[config.mk]
export PLATFORM = ihp-sg13g2
export DESIGN_NAME = imem_fetch_sequencer
export DESIGN_NICKNAME = d
export VERILOG_FILES = /design/src/rtl/isa_pkg.sv /design/src/rtl/imem_fetch_sequencer.sv
export SDC_FILE = /design/constraint.sdc
export NUM_CORES = 1
export LEC_CHECK = 0
export ABC_AREA = 0
export BUFFER_PORTS_ARGS = -buffer_cell sg13g2_buf_2
export CAP_MARGIN = 40
export CORE_ASPECT_RATIO = 0.6
export CORE_MARGIN = 20
export CORE_UTILIZATION = 35
export DETAILED_ROUTE_END_ITERATION = 10
export PLACE_DENSITY = 0.72
export SLEW_MARGIN = 20
export SYNTH_ARGS = -nofsm -noshare
export SYNTH_HDL_FRONTEND = slang
export SYNTH_SLANG_ARGS = --single-unit
[constraint.sdc]
create_clock -name Clk -period 1.9 [get_ports Clk]
set_clock_uncertainty 0.15 [all_clocks]
set_input_delay 0.57 -clock Clk [delete_from_list [all_inputs] [get_ports Clk]]
set_output_delay 0.57 -clock Clk [all_outputs]
set_load 0.02 [all_outputs]
[src/rtl/isa_pkg.sv]
// Shared ISA definitions for the instruction-fetch front end: opcodes, unit selects,
// sequencer states and the opcode legality decode.
package isa_pkg;

    localparam logic [7:0] OP_MMULT     = 8'h00;
    localparam logic [7:0] OP_MADD      = 8'h01;
    localparam logic [7:0] OP_MSUB      = 8'h02;
    localparam logic [7:0] OP_MTRANS    = 8'h03;
    localparam logic [7:0] OP_MSCALE    = 8'h04;
    localparam logic [7:0] OP_MSCALEIMM = 8'h05;
    localparam logic [7:0] OP_INTADD    = 8'h10;
    localparam logic [7:0] OP_INTSUB    = 8'h11;
    localparam logic [7:0] OP_INTMUL    = 8'h12;
    localparam logic [7:0] OP_INTDIV    = 8'h13;
    localparam logic [7:0] OP_STOP      = 8'hFF;

    // address[15:12] unit selects on the shared bus
    localparam logic [3:0] UNIT_NONE = 4'h0;
    localparam logic [3:0] UNIT_IMEM = 4'h8;

    typedef enum logic [2:0] {
        ST_IDLE,
        ST_REQ,
        ST_WAIT,
        ST_PRESENT,
        ST_HALT,
        ST_ERROR
    } state_t;

    typedef struct packed {
        logic [7:0] opcode;
        logic [7:0] dest;
        logic [7:0] src1;
        logic [7:0] src2;
    } instr_t;

    function automatic logic is_matrix_opcode(input logic [7:0] op);
        return op <= OP_MSCALEIMM;
    endfunction

    function automatic logic is_legal_opcode(input logic [7:0] op);
        return is_matrix_opcode(op) || (op >= OP_INTADD && op <= OP_INTDIV);
    endfunction

endpackage

[src/rtl/imem_fetch_sequencer.sv]
// Fetches 32-bit instructions from instruction memory one at a time, decodes the
// fields and presents them to the execution engine over a valid/ready handshake.
module imem_fetch_sequencer
    import isa_pkg::*;
#(
    parameter logic [3:0] IMEM_SEL   = UNIT_IMEM,
    parameter int         IMEM_DEPTH = 10
) (
    input  logic         Clk,
    input  logic         nReset,
    input  logic         start,
    input  logic         abort,
    output logic [15:0]  address,
    output logic         nRead,
    input  logic [255:0] DataIn,
    output logic         instr_valid,
    input  logic         instr_ready,
    output logic [7:0]   opcode,
    output logic [7:0]   dest,
    output logic [7:0]   src1,
    output logic [7:0]   src2,
    output logic         is_matrix,
    output logic [11:0]  pc_out,
    output logic         busy,
    output logic         done,
    output logic         err
);

    localparam logic [11:0] LAST_PC = 12'(IMEM_DEPTH - 1);

    state_t      state_q, state_d;
    logic [11:0] pc_q, pc_d;
    logic        nread_q, nread_d;
    logic [15:0] address_q, address_d;
    logic        valid_q, valid_d;
    instr_t      instr_q, instr_d;
    logic        is_matrix_q, is_matrix_d;
    logic [11:0] pc_out_q, pc_out_d;
    logic        busy_q, busy_d;
    logic        done_q, done_d;
    logic        err_q, err_d;

    instr_t      fetched;
    logic        unused_datain;

    assign fetched       = instr_t'(DataIn[31:0]);
    assign unused_datain = ^DataIn[255:32];

    always_comb begin
        state_d     = state_q;
        pc_d        = pc_q;
        nread_d     = nread_q;
        address_d   = address_q;
        valid_d     = valid_q;
        instr_d     = instr_q;
        is_matrix_d = is_matrix_q;
        pc_out_d    = pc_out_q;
        busy_d      = busy_q;
        done_d      = done_q;
        err_d       = err_q;

        // abort beats start and handshake; any presented instruction is dropped
        if (abort) begin
            state_d   = ST_IDLE;
            pc_d      = '0;
            nread_d   = 1'b1;
            address_d = '0;
            valid_d   = 1'b0;
            busy_d    = 1'b0;
            done_d    = 1'b0;
            err_d     = 1'b0;
        end else begin
            case (state_q)
                ST_IDLE, ST_HALT, ST_ERROR: begin
                    if (start) begin
                        state_d   = ST_REQ;
                        pc_d      = '0;
                        nread_d   = 1'b0;
                        address_d = {IMEM_SEL, 12'h000};
                        busy_d    = 1'b1;
                        done_d    = 1'b0;
                        err_d     = 1'b0;
                    end
                end
                ST_REQ: begin
                    state_d   = ST_WAIT;
                    nread_d   = 1'b1;
                    address_d = '0;
                end
                ST_WAIT: begin
                    if (fetched.opcode == OP_STOP) begin
                        state_d = ST_HALT;
                        busy_d  = 1'b0;
                        done_d  = 1'b1;
                    end else if (is_legal_opcode(fetched.opcode)) begin
                        state_d     = ST_PRESENT;
                        valid_d     = 1'b1;
                        instr_d     = fetched;
                        is_matrix_d = is_matrix_opcode(fetched.opcode);
                        pc_out_d    = pc_q;
                    end else begin
                        state_d = ST_ERROR;
                        busy_d  = 1'b0;
                        err_d   = 1'b1;
                    end
                end
                ST_PRESENT: begin
                    if (instr_ready) begin
                        valid_d = 1'b0;
                        if (pc_q == LAST_PC) begin
                            state_d = ST_ERROR;
                            busy_d  = 1'b0;
                            err_d   = 1'b1;
                        end else begin
                            state_d   = ST_REQ;
                            pc_d      = pc_q + 12'd1;
                            nread_d   = 1'b0;
                            address_d = {IMEM_SEL, pc_q + 12'd1};
                        end
                    end
                end
                default: begin
                    state_d = ST_IDLE;
                end
            endcase
        end
    end

    always_ff @(posedge Clk) begin
        if (!nReset) begin
            state_q     <= ST_IDLE;
            pc_q        <= '0;
            nread_q     <= 1'b1;
            address_q   <= '0;
            valid_q     <= 1'b0;
            instr_q     <= '0;
            is_matrix_q <= 1'b0;
            pc_out_q    <= '0;
            busy_q      <= 1'b0;
            done_q      <= 1'b0;
            err_q       <= 1'b0;
        end else begin
            state_q     <= state_d;
            pc_q        <= pc_d;
            nread_q     <= nread_d;
            address_q   <= address_d;
            valid_q     <= valid_d;
            instr_q     <= instr_d;
            is_matrix_q <= is_matrix_d;
            pc_out_q    <= pc_out_d;
            busy_q      <= busy_d;
            done_q      <= done_d;
            err_q       <= err_d;
        end
    end

    assign address     = address_q;
    assign nRead       = nread_q;
    assign instr_valid = valid_q;
    assign opcode      = instr_q.opcode;
    assign dest        = instr_q.dest;
    assign src1        = instr_q.src1;
    assign src2        = instr_q.src2;
    assign is_matrix   = is_matrix_q;
    assign pc_out      = pc_out_q;
    assign busy        = busy_q;
    assign done        = done_q;
    assign err         = err_q;

endmodule

==> metrics, run 1 <==
kind of end point of the critical path flop; min Tclk post-route 1660 ps; Leakage Power approximately 700 nW; Post-Syn Area a little over 7000 um2; first-pass iteration count of the detailed router 4; Yosys top cell by area dfrbpq_1; Synth Instances 383; Tcrit/Tclk final 87.4%; Synth top area share a little over half; Util after Layout between 40% and 50%; CTS tree done; most common cell after layout, fill and taps aside buf_2; Initial Util between 30% and 40%; gr usage total around 6.3%; Worst setup SP type flop; Vias/cell around 5.4; GR Util Metal3 12.4%; Die Area about 34,000 um2; antenna violations before repair 0; CORE AREA around 20,000 um2; max-fanout violation count 1; GRT overflow 0; grt Metal2 use about 12%; Max-slew headroom a little over four fifths; Routed Wire Length 15.8 mm; Avg Inst Size Synth roughly 19 um2; violated checks fanout limit; die height between 150 and 200 um; commonest cells after routing, fill and taps aside 102 x buf_2, 78 x dfrbpq_1, 78 x tiehi, 47 x mux2_1, 40 x and2_1; H-tree Lvls 4; root buf cell buf_8; post-DR wirelength/cell 26.7 um; CP Data Required Time between 1500 and 2000 ps; worst min path class reg2reg; post-cts sizing count 0; RD Place Congestion around 0.59; post-synthesis register bit count 78; CP Class reg2reg; Final TNS setup 0 ps; Clock Pin Slew Worst Setup and Hold Paths about 30 ps; FP Rows 28; Max Fclk between 0.6 and 0.7 GHz; largest net degree at the start of global routing 17; reg2reg setup slack about 240 ps; # port buffers 99; Power Dens Cells approximately 440 nW/um2; Hold Buf Count CTS 0; final setup fails 0; P&R area growth vs syn 31.4%; Num CTS Buffers 17; Worst-Skew Late Latency 290 ps; busiest grt layer Metal2; grt Metal4 use less than 1%; # fillers 1,123; first-pass GRT wire length between 20 and 25 mm; Die Wd ~220 um; status finished with violations; ant diodes 0; Well Taps 0; postcts setup bufs 0; Max Cap Viol 0; peak supply drop 9360 uV; via count 3,171; HPWL Detailed about 13 mm; fraction of layout cells with a size suffix above 1 21.5%; Post-DRT Antenna Nets 0; Layout Nets ~850; Syn. warnings 1; synth unique cells 34; num ports ~330; vias in the first global route between 3,000 and 4,000; crit path DAT about 1700 ps; RSZ-0062 raised after global routing false; # DRC 0; clock sink count 78; worst-margin pin slew approximately 410 ps; initial drt markers 149; register area share after synthesis a little over half; CP Max Fanout 8; Slew Limit Fails 0; clock buffer depth 2; top cells by area, synth dfrbpq_1 53%, mux2_1 12%, and2_1 5.1%; Hold Vio Cnt, Final 0
## kinds of logic after synthesis
logic type      Yosys count  synth area share [%]
compound gates           45                  6.24
flops                    78                  53.5
xor+xnor                 10                  2.03
mux                      47                  11.9
other cells               2                 0.203
simple gates            163                  21.1
buf+inv                  38                  5.03
## cell type report
cell class	count	area, um2	area share (%)
clock inverter	2	10.9	0.116
multi-input combinational	265	2950	31.4
sequential	78	3820	40.7
timing repair buffer	134	1200	12.7
tie	81	588	6.26
clock buffer	17	749	7.98
inverter	13	70.8	0.754
## cell usage after synthesis
library cell and n:
nor4_1 4, or4_1 1, buf_8 5, nand3_1 15, a21oi_1 15, a22oi_1 2, nor3_2 1, nand2b_2 1
buf_1 12, nand4_1 4, and2_1 40, buf_4 2, nor2_1 21, o21ai_1 21, a221oi_1 5, mux2_1 47
and4_1 2, or3_1 4, nand2_1 29, xnor2_1 8, nor3_1 9, and3_1 5, inv_1 13, nand2b_1 10
nor2b_1 7, nand3b_1 5, buf_2 6, xor2_1 2, tielo 1, tiehi 1, nor4_2 2, a21o_1 2
or2_1 3, dfrbpq_1 78
## per-layer routing
metal | wire length, um | vias up
Metal5 | 0 | -
Metal4 | 242 | 0
Metal3 | 8590 | 56
Metal2 | 6930 | 1420
Metal1 | - | 1695
## critical path: stages (launching register included)
cell	delay, ps
dfrbpq_1	250
nor4_2	220
nand3_1	170
o21ai_1	370
buf_1	210
or2_1	100
a21oi_1	60
## state kept, by name, indices dropped and copies added, names as in the netlist
register     count
done             1
state_q          3
src1             8
pc_out          12
address         13
err              1
opcode           8
dest             8
src2             8
pc_q            12
instr_valid      1
nRead            1
busy             1
is_matrix        1
## power by group
part | switching, W | internal, W
combinational | 0.0000803 | 0.0000432
sequential | 0.00000353 | 0.00223
clock | 0.000536 | 0.00126
total | 0.000620 | 0.00353
## per-stage QoR
stage	cells	instance area, um2	total power [W]	hold slack [ps]	setup slack (ps)
after global placement	571	8630	0.00237	118	60.7
after detailed placement	571	8630	0.00237	123	26.7
final	590	9390	0.00415	126	240
after CTS	590	9390	0.00418	131	230
after floorplan	462	7720	0.00232	171	285
after global routing	590	9390	0.00425	142	105
## final timing paths
kind                                from                      end  cells past startpoint
setup / recovery    pc_q[7]$_SDFFE_PP0P_  address[1]$_SDFFE_PP0P_                      6
hold / removal    opcode[5]$_SDFFE_PN0P_   opcode[5]$_SDFFE_PN0P_                      1
setup reg to reg    pc_q[7]$_SDFFE_PP0P_  address[1]$_SDFFE_PP0P_                      6
hold reg to reg   opcode[5]$_SDFFE_PN0P_   opcode[5]$_SDFFE_PN0P_                      1
Power figures use the tool's default switching activity.
==> run 2: changes to the inputs <==
--- a/config.mk
+++ b/config.mk
@@ -6,13 +6,14 @@
 export NUM_CORES = 1
 export LEC_CHECK = 0
 export ABC_AREA = 0
-export BUFFER_PORTS_ARGS = -buffer_cell sg13g2_buf_2
 export CAP_MARGIN = 40
 export CORE_ASPECT_RATIO = 0.6
 export CORE_MARGIN = 20
 export CORE_UTILIZATION = 35
 export DETAILED_ROUTE_END_ITERATION = 10
-export PLACE_DENSITY = 0.72
+export DONT_BUFFER_PORTS = 1
+export PLACE_DENSITY = 0.53
+export REMOVE_ABC_BUFFERS = 1
 export SLEW_MARGIN = 20
 export SYNTH_ARGS = -nofsm -noshare
 export SYNTH_HDL_FRONTEND = slang
==> constraint.sdc (replaced) <==
create_clock -name Clk -period 1.85 [get_ports Clk]
set_clock_uncertainty 0.15 [all_clocks]
set_input_delay 0.555 -clock Clk [delete_from_list [all_inputs] [get_ports Clk]]
set_output_delay 0.555 -clock Clk [all_outputs]
set_load 0.02 [all_outputs]
==> run 2 against run 1 <==
The run still ends with fanout limit unresolved; die area unchanged; critical endpoint unchanged; flip-flop and latch count is the same; sequential share of layout area increased by 4.5 points; final cell count down 17%; worst hold slack better by 69 ps.
==> metrics, run 2 (same netlist as run 1, synthesis figures left out) <==
Max Fclk 0.610 GHz (+1.3%); CP Class reg2reg; Well Taps 0 (unchanged); status finished with violations; Max-slew headroom 85.2% (+1.5 points); RSZ-0062 raised after global routing false; post-cts sizing count 0 (unchanged); vias in the first global route 2,968 (-13%); internal power 0.00361 W (+2.1%); Max Cap Viol 0 (unchanged); clock sink count 78 (unchanged); CP Max Fanout 7 (-1); post-DR wirelength/cell 30.7 um (+15%); wire length on Metal4 93 um (-62%); antenna violations before repair 0 (unchanged); Routed Wire Length 15.0 mm (-4.6%); Hold Buf Count CTS 0 (unchanged); violated checks fanout limit; final setup margin 212 ps (-28.2 ps); final setup fails 0 (unchanged); Initial Util 36.6% (unchanged); RD Place Congestion 0.560 (-4.4%); root buf cell buf_8; # DRC 0 (unchanged); worst min path class reg2reg; reg2reg setup slack 210 ps (-30 ps); FP Rows 28 (unchanged); gr usage total 6.06% (-0.21 points); Power Dens Cells 500 nW/um2 (+13%); ant diodes 0 (unchanged); CTS tree done; Metal2 Wirelength 6.71 mm (-3.2%); Die Wd 224 um (unchanged); Leakage Power 734 nW (+6.4%); Clock Pin Slew Worst Setup and Hold Paths 30 ps (about the same); initial drt markers 92 (-38%); num ports 327 (unchanged); max FFs per register 13 (unchanged); HPWL Detailed 12.1 mm (-6.9%); Layout Nets 750 (-12%); Post-DRT Antenna Nets 0 (unchanged); H-tree Lvls 4 (unchanged); Worst setup SP type flop; via count 2,742 (-14%); Num CTS Buffers 17 (unchanged); net load switching power 0.000622 W (+0.22%); R2R cell count 7 (+1); sw frac 14.7% (-0.23 points); clock share of power 43.8% (+0.5 points); largest net degree at the start of global routing 48 (+31); CP Data Required Time 1860 ps (-60 ps); reg2reg end address[1]$_SDFFE_PP0P_; Worst-Skew Late Latency 300 ps (about the same); Flop pwr share 54.3% (+0.6 points); # port buffers 0 (-100%); first-pass GRT wire length 21.8 mm (-7.0%); Hold Crit Start opcode[6]$_SDFFE_PN0P_; first-pass iteration count of the detailed router 4 (unchanged); CORE AREA 19,500 um2 (unchanged); min Tclk post-route 1640 ps (-21.8 ps); Tcrit/Tclk final 88.6% (+1.2 points); postcts setup bufs 0 (unchanged); worst hold slack 195 ps (+69.1 ps); Die Area 33,800 um2 (unchanged); cell depth of the worst hold path 1 (unchanged); Util after Layout 43.4% (-4.8 points); # fillers 1,168 (+4.0%); worst-margin pin slew 370 ps (-38.0 ps); die height 151 um (unchanged); max-fanout violation count 1 (unchanged); Slew Limit Fails 0 (unchanged); peak supply drop 5370 uV (-43%); WL Metal3 8.23 mm (-4.1%); GRT overflow 0 (unchanged); Worst Hold End opcode[6]$_SDFFE_PN0P_; P&R area growth vs syn 18.3%; commonest cells after routing, fill and taps aside 78 x dfrbpq_1, 78 x tiehi, 47 x mux2_1, 40 x and2_1, 29 x nand2_1; reg2reg start state_q[1]$_SDFFE_PP0P_; fraction of layout cells with a size suffix above 1 5.52% (-16 points); Hold Vio Cnt, Final 0 (unchanged); combinational share of power 1.9% (-1.1 points); kind of end point of the critical path flop; top sig layer Metal4; clock buffer depth 2 (unchanged); crit path DAT 1650 ps (-30 ps); Vias/cell 5.61 (+4.3%); Place WS 117 ps (+90.5 ps)
==> run 2: per-layer routing <==
layer | global-route usage, % | up-vias
Metal4 | 0 | 0
Metal3 | 12.2 | 20
Metal2 | 11.9 | 1218
Metal5 | 0 | -
Metal1 | - | 1504
==> run 2: worst max-delay path, stage by stage, from the launching register on <==
cell,delay [ps]
dfrbpq_1,260
buf_1,180
inv_1,100
nor2_1,290
buf_1,260
o21ai_1,90
or2_1,120
a21oi_1,70
==> run 2: worst max-delay path by stage <==
stage                                  from                       to  slack, ps
floorplan                        DataIn[27]     dest[0]$_SDFFE_PN0P_       -540
global placement                 DataIn[27]   pc_out[0]$_SDFFE_PN0P_        110
detailed placement               DataIn[27]   pc_out[0]$_SDFFE_PN0P_        120
CTS                 state_q[1]$_SDFFE_PP0P_  address[1]$_SDFFE_PP0P_        260
global route           pc_q[7]$_SDFFE_PP0P_  address[6]$_SDFFE_PP0P_        120
finish              state_q[1]$_SDFFE_PP0P_  address[1]$_SDFFE_PP0P_        210
==> run 2: power by group through the flow <==
| stage | logic (W) | registers, W | clock network, W |
|---|---|---|---|
| 3_3_place_gp | 0.0000765 | 0.00232 | 0 |
| 3_5_place_dp | 0.0000770 | 0.00232 | 0 |
| 4_1_cts | 0.0000772 | 0.00230 | 0.00189 |
| 2_1_floorplan | 0.0000559 | 0.00231 | 0 |
| 6_report | 0.0000808 | 0.00230 | 0.00185 |
| 5_1_grt | 0.0000904 | 0.00230 | 0.00195 |
==> run 2: layout make-up <==
type	instances	area (um2)	area share, %
clock buffers	17	749	8.86
clock inverters	2	10.9	0.129
flip-flops and latches	78	3820	45.2
inverters	13	70.8	0.837
repair buffers	33	265	3.13
multi-input cells	265	2950	34.9
tie cells	81	588	6.95
==> run 2: stage by stage <==
stage | cells | power, W | TNS [ps] | instance area, um2
floorplan | 437 | 0.00237 | -22900 | 7430
global placement | 470 | 0.00239 | 0 | 7700
detailed placement | 470 | 0.00239 | 0 | 7700
CTS | 489 | 0.00427 | 0 | 8460
global route | 489 | 0.00434 | 0 | 8460
finish | 489 | 0.00423 | 0 | 8460
==> run 3: changes to the inputs <==
--- a/config.mk
+++ b/config.mk
@@ -7,12 +7,15 @@
 export LEC_CHECK = 0
 export ABC_AREA = 0
 export CAP_MARGIN = 40
+export CELL_PAD_IN_SITES_DETAIL_PLACEMENT = 1
+export CELL_PAD_IN_SITES_GLOBAL_PLACEMENT = 1
 export CORE_ASPECT_RATIO = 0.6
 export CORE_MARGIN = 20
 export CORE_UTILIZATION = 35
+export CTS_BUF_LIST = sg13g2_buf_16
 export DETAILED_ROUTE_END_ITERATION = 10
 export DONT_BUFFER_PORTS = 1
-export PLACE_DENSITY = 0.53
+export PLACE_DENSITY = 0.68
 export REMOVE_ABC_BUFFERS = 1
 export SLEW_MARGIN = 20
 export SYNTH_ARGS = -nofsm -noshare
==> run 3 against run 2 <==
The run still ends with fanout limit unresolved; utilization rose by 0.21 points; routed wire length increased by 8.3%; flip-flop and latch count unchanged; sequential share of layout area fell by 0.22 points; non-clock buffer count rose by 1; worst hold slack improved by 2.2 ps; fmax rose by 0.90%; first-iteration DRC count increased by 32%; combinational power increased by 6.8%; clock power is essentially flat; final cell count increased by 0.20%; largest power group unchanged.
==> metrics, run 3 (same netlist as run 1, synthesis figures left out) <==
CP Class reg2reg; gr usage total 6.59% (+0.53 points); Tcrit/Tclk final 87.8% (-0.79 points); reg2reg start pc_q[0]$_SDFFE_PP0P_; root buf cell buf_16; clock buffer depth 2 (unchanged); P&R area growth vs syn 18.9%; CP Max Fanout 7 (unchanged); Well Taps 0 (unchanged); worst-margin pin slew 332 ps (-38.1 ps); Vias/cell 5.73 (+2.1%); grt Metal4 use 0% (unchanged); grt Metal2 use 13.7% (+1.8 points); initial drt markers 121 (+32%); busiest grt layer Metal2; Post-DRT Antenna Nets 0 (unchanged); largest net degree at the start of global routing 48 (unchanged); multi-input logic area 2950 um2 (unchanged); Worst setup SP type flop; Register Area 3820 um2 (unchanged); Hold Vio Cnt, Final 0 (unchanged); launch point of the critical path pc_q[0]$_SDFFE_PP0P_; R2R cell count 7 (unchanged); last element of the critical path pc_q[9]$_SDFFE_PP0P_; final setup fails 0 (unchanged); via count 2,806 (+2.3%); Util after Layout 43.6% (+0.21 points); FP Rows 28 (unchanged); Num CTS Buffers 17 (unchanged); reg2reg setup slack 230 ps (about the same); peak supply drop 6380 uV (+19%); # port buffers 0 (unchanged); HPWL Detailed 13.1 mm (+8.4%); H-tree Lvls 4 (unchanged); vias in the first global route 3,166 (+6.7%); commonest cells after routing, fill and taps aside 78 x dfrbpq_1, 78 x tiehi, 47 x mux2_1, 40 x and2_1, 29 x nand2_1; CORE AREA 19,500 um2 (unchanged); Max-slew headroom 86.8% (+1.5 points); Max Fclk 0.616 GHz (+0.90%); Place WS 98.8 ps (-18.4 ps); first-pass GRT wire length 24.2 mm (+11%); min Tclk post-route 1620 ps (-14.7 ps); antenna violations before repair 0 (unchanged); GRT overflow 0 (unchanged); post-cts sizing count 0 (unchanged); Pwr Total 0.00427 W (+0.93%); crit path DAT 1570 ps (-80 ps); max-fanout violation count 1 (unchanged); violated checks fanout limit; CP Data Required Time 1790 ps (-70 ps); first-pass iteration count of the detailed router 4 (unchanged); max FFs per register 13 (unchanged); RD Place Congestion 0.548 (-2.2%); RSZ-0062 raised after global routing false; ant diodes 0 (unchanged); post-DR wirelength/cell 33.2 um (+8.0%); postcts setup bufs 0 (unchanged); num ports 327 (unchanged); Die Wd 224 um (unchanged); clock sink count 78 (unchanged); kind of end point of the critical path flop; Worst-Skew Late Latency 210 ps (-90 ps); reg2reg end pc_q[9]$_SDFFE_PP0P_; # DRC 0 (unchanged); Max Cap Viol 0 (unchanged); # fillers 1,302 (+11%); Finished Cell Area 8500 um2 (+0.49%); Layout Nets 751 (+0.13%); Leakage Power 692 nW (-5.8%); Die Area 33,800 um2 (unchanged); post-placement cell area 7720 um2 (+0.26%); Initial Util 36.6% (unchanged); status finished with violations; die height 151 um (unchanged); final setup margin 226 ps (+14.7 ps); fraction of layout cells with a size suffix above 1 6.33% (+0.81 points); Slew Limit Fails 0 (unchanged); GR Util Metal3 12.7% (+0.51 points); Hold Buf Count CTS 0 (unchanged); worst min path class reg2reg; Power Dens Cells 502 nW/um2 (+0.44%); CTS tree done; Clock Pin Slew Worst Setup and Hold Paths 20 ps (about the same); Routed Wire Length 16.3 mm (+8.3%)
-- run 3: cell count changes in the layout (fill, tap and decap cells not counted) --
cell,before,now
buf_8,2,1
buf_16,16,17
buf_1,27,24
buf_2,5,8
buf_4,0,1
-- run 3: worst min-delay path by stage --
| stage | start | to | slack [ps] | depth (start not counted) |
|---|---|---|---|---|
| after floorplan | pc_q[6]$_SDFFE_PP0P_ | pc_q[6]$_SDFFE_PP0P_ | 170 | 2 |
| after global placement | pc_q[1]$_SDFFE_PP0P_ | pc_q[1]$_SDFFE_PP0P_ | 180 | 2 |
| after detailed placement | pc_q[1]$_SDFFE_PP0P_ | pc_q[1]$_SDFFE_PP0P_ | 190 | 2 |
| after CTS | opcode[3]$_SDFFE_PN0P_ | opcode[3]$_SDFFE_PN0P_ | 210 | 1 |
| after global routing | opcode[3]$_SDFFE_PN0P_ | opcode[3]$_SDFFE_PN0P_ | 210 | 1 |
| final | opcode[3]$_SDFFE_PN0P_ | opcode[3]$_SDFFE_PN0P_ | 200 | 1 |
-- run 3: layout make-up --
| cell class | count | area share [%] |
|---|---|---|
| sequential | 78 | 45.0 |
| multi-input combinational | 265 | 34.7 |
| clock buffer | 17 | 9.07 |
| tie | 81 | 6.92 |
| timing repair buffer | 34 | 3.35 |
| inverter | 13 | 0.833 |
| clock inverter | 2 | 0.128 |
-- run 3: metal layers --
metal,wire (um),vias up
Metal5,0,-
Metal4,76,0
Metal3,8640,14
Metal2,7560,1293
Metal1,-,1499
-- run 3: critical path: stages (launching register included) --
cell      delay [ps]
dfrbpq_1         220
nor2b_1          230
buf_1            200
nand2_1          110
o21ai_1          160
buf_1            230
nor3_1            80
or3_1            130
-- run 3: per-stage QoR --
| stage | setup TNS (ps) | instances | hold slack, ps |
|---|---|---|---|
| finish | 0 | 490 | 197 |
| global route | 0 | 490 | 212 |
| CTS | 0 | 490 | 206 |
| detailed placement | 0 | 471 | 187 |
| global placement | 0 | 471 | 180 |
| floorplan | -22900 | 437 | 171 |
-- run 3: power by group --
part | switching [W] | internal, W
Combinational | 0.0000620 | 0.0000242
Clock | 0.000556 | 0.00133
Sequential | 0.00000688 | 0.00229
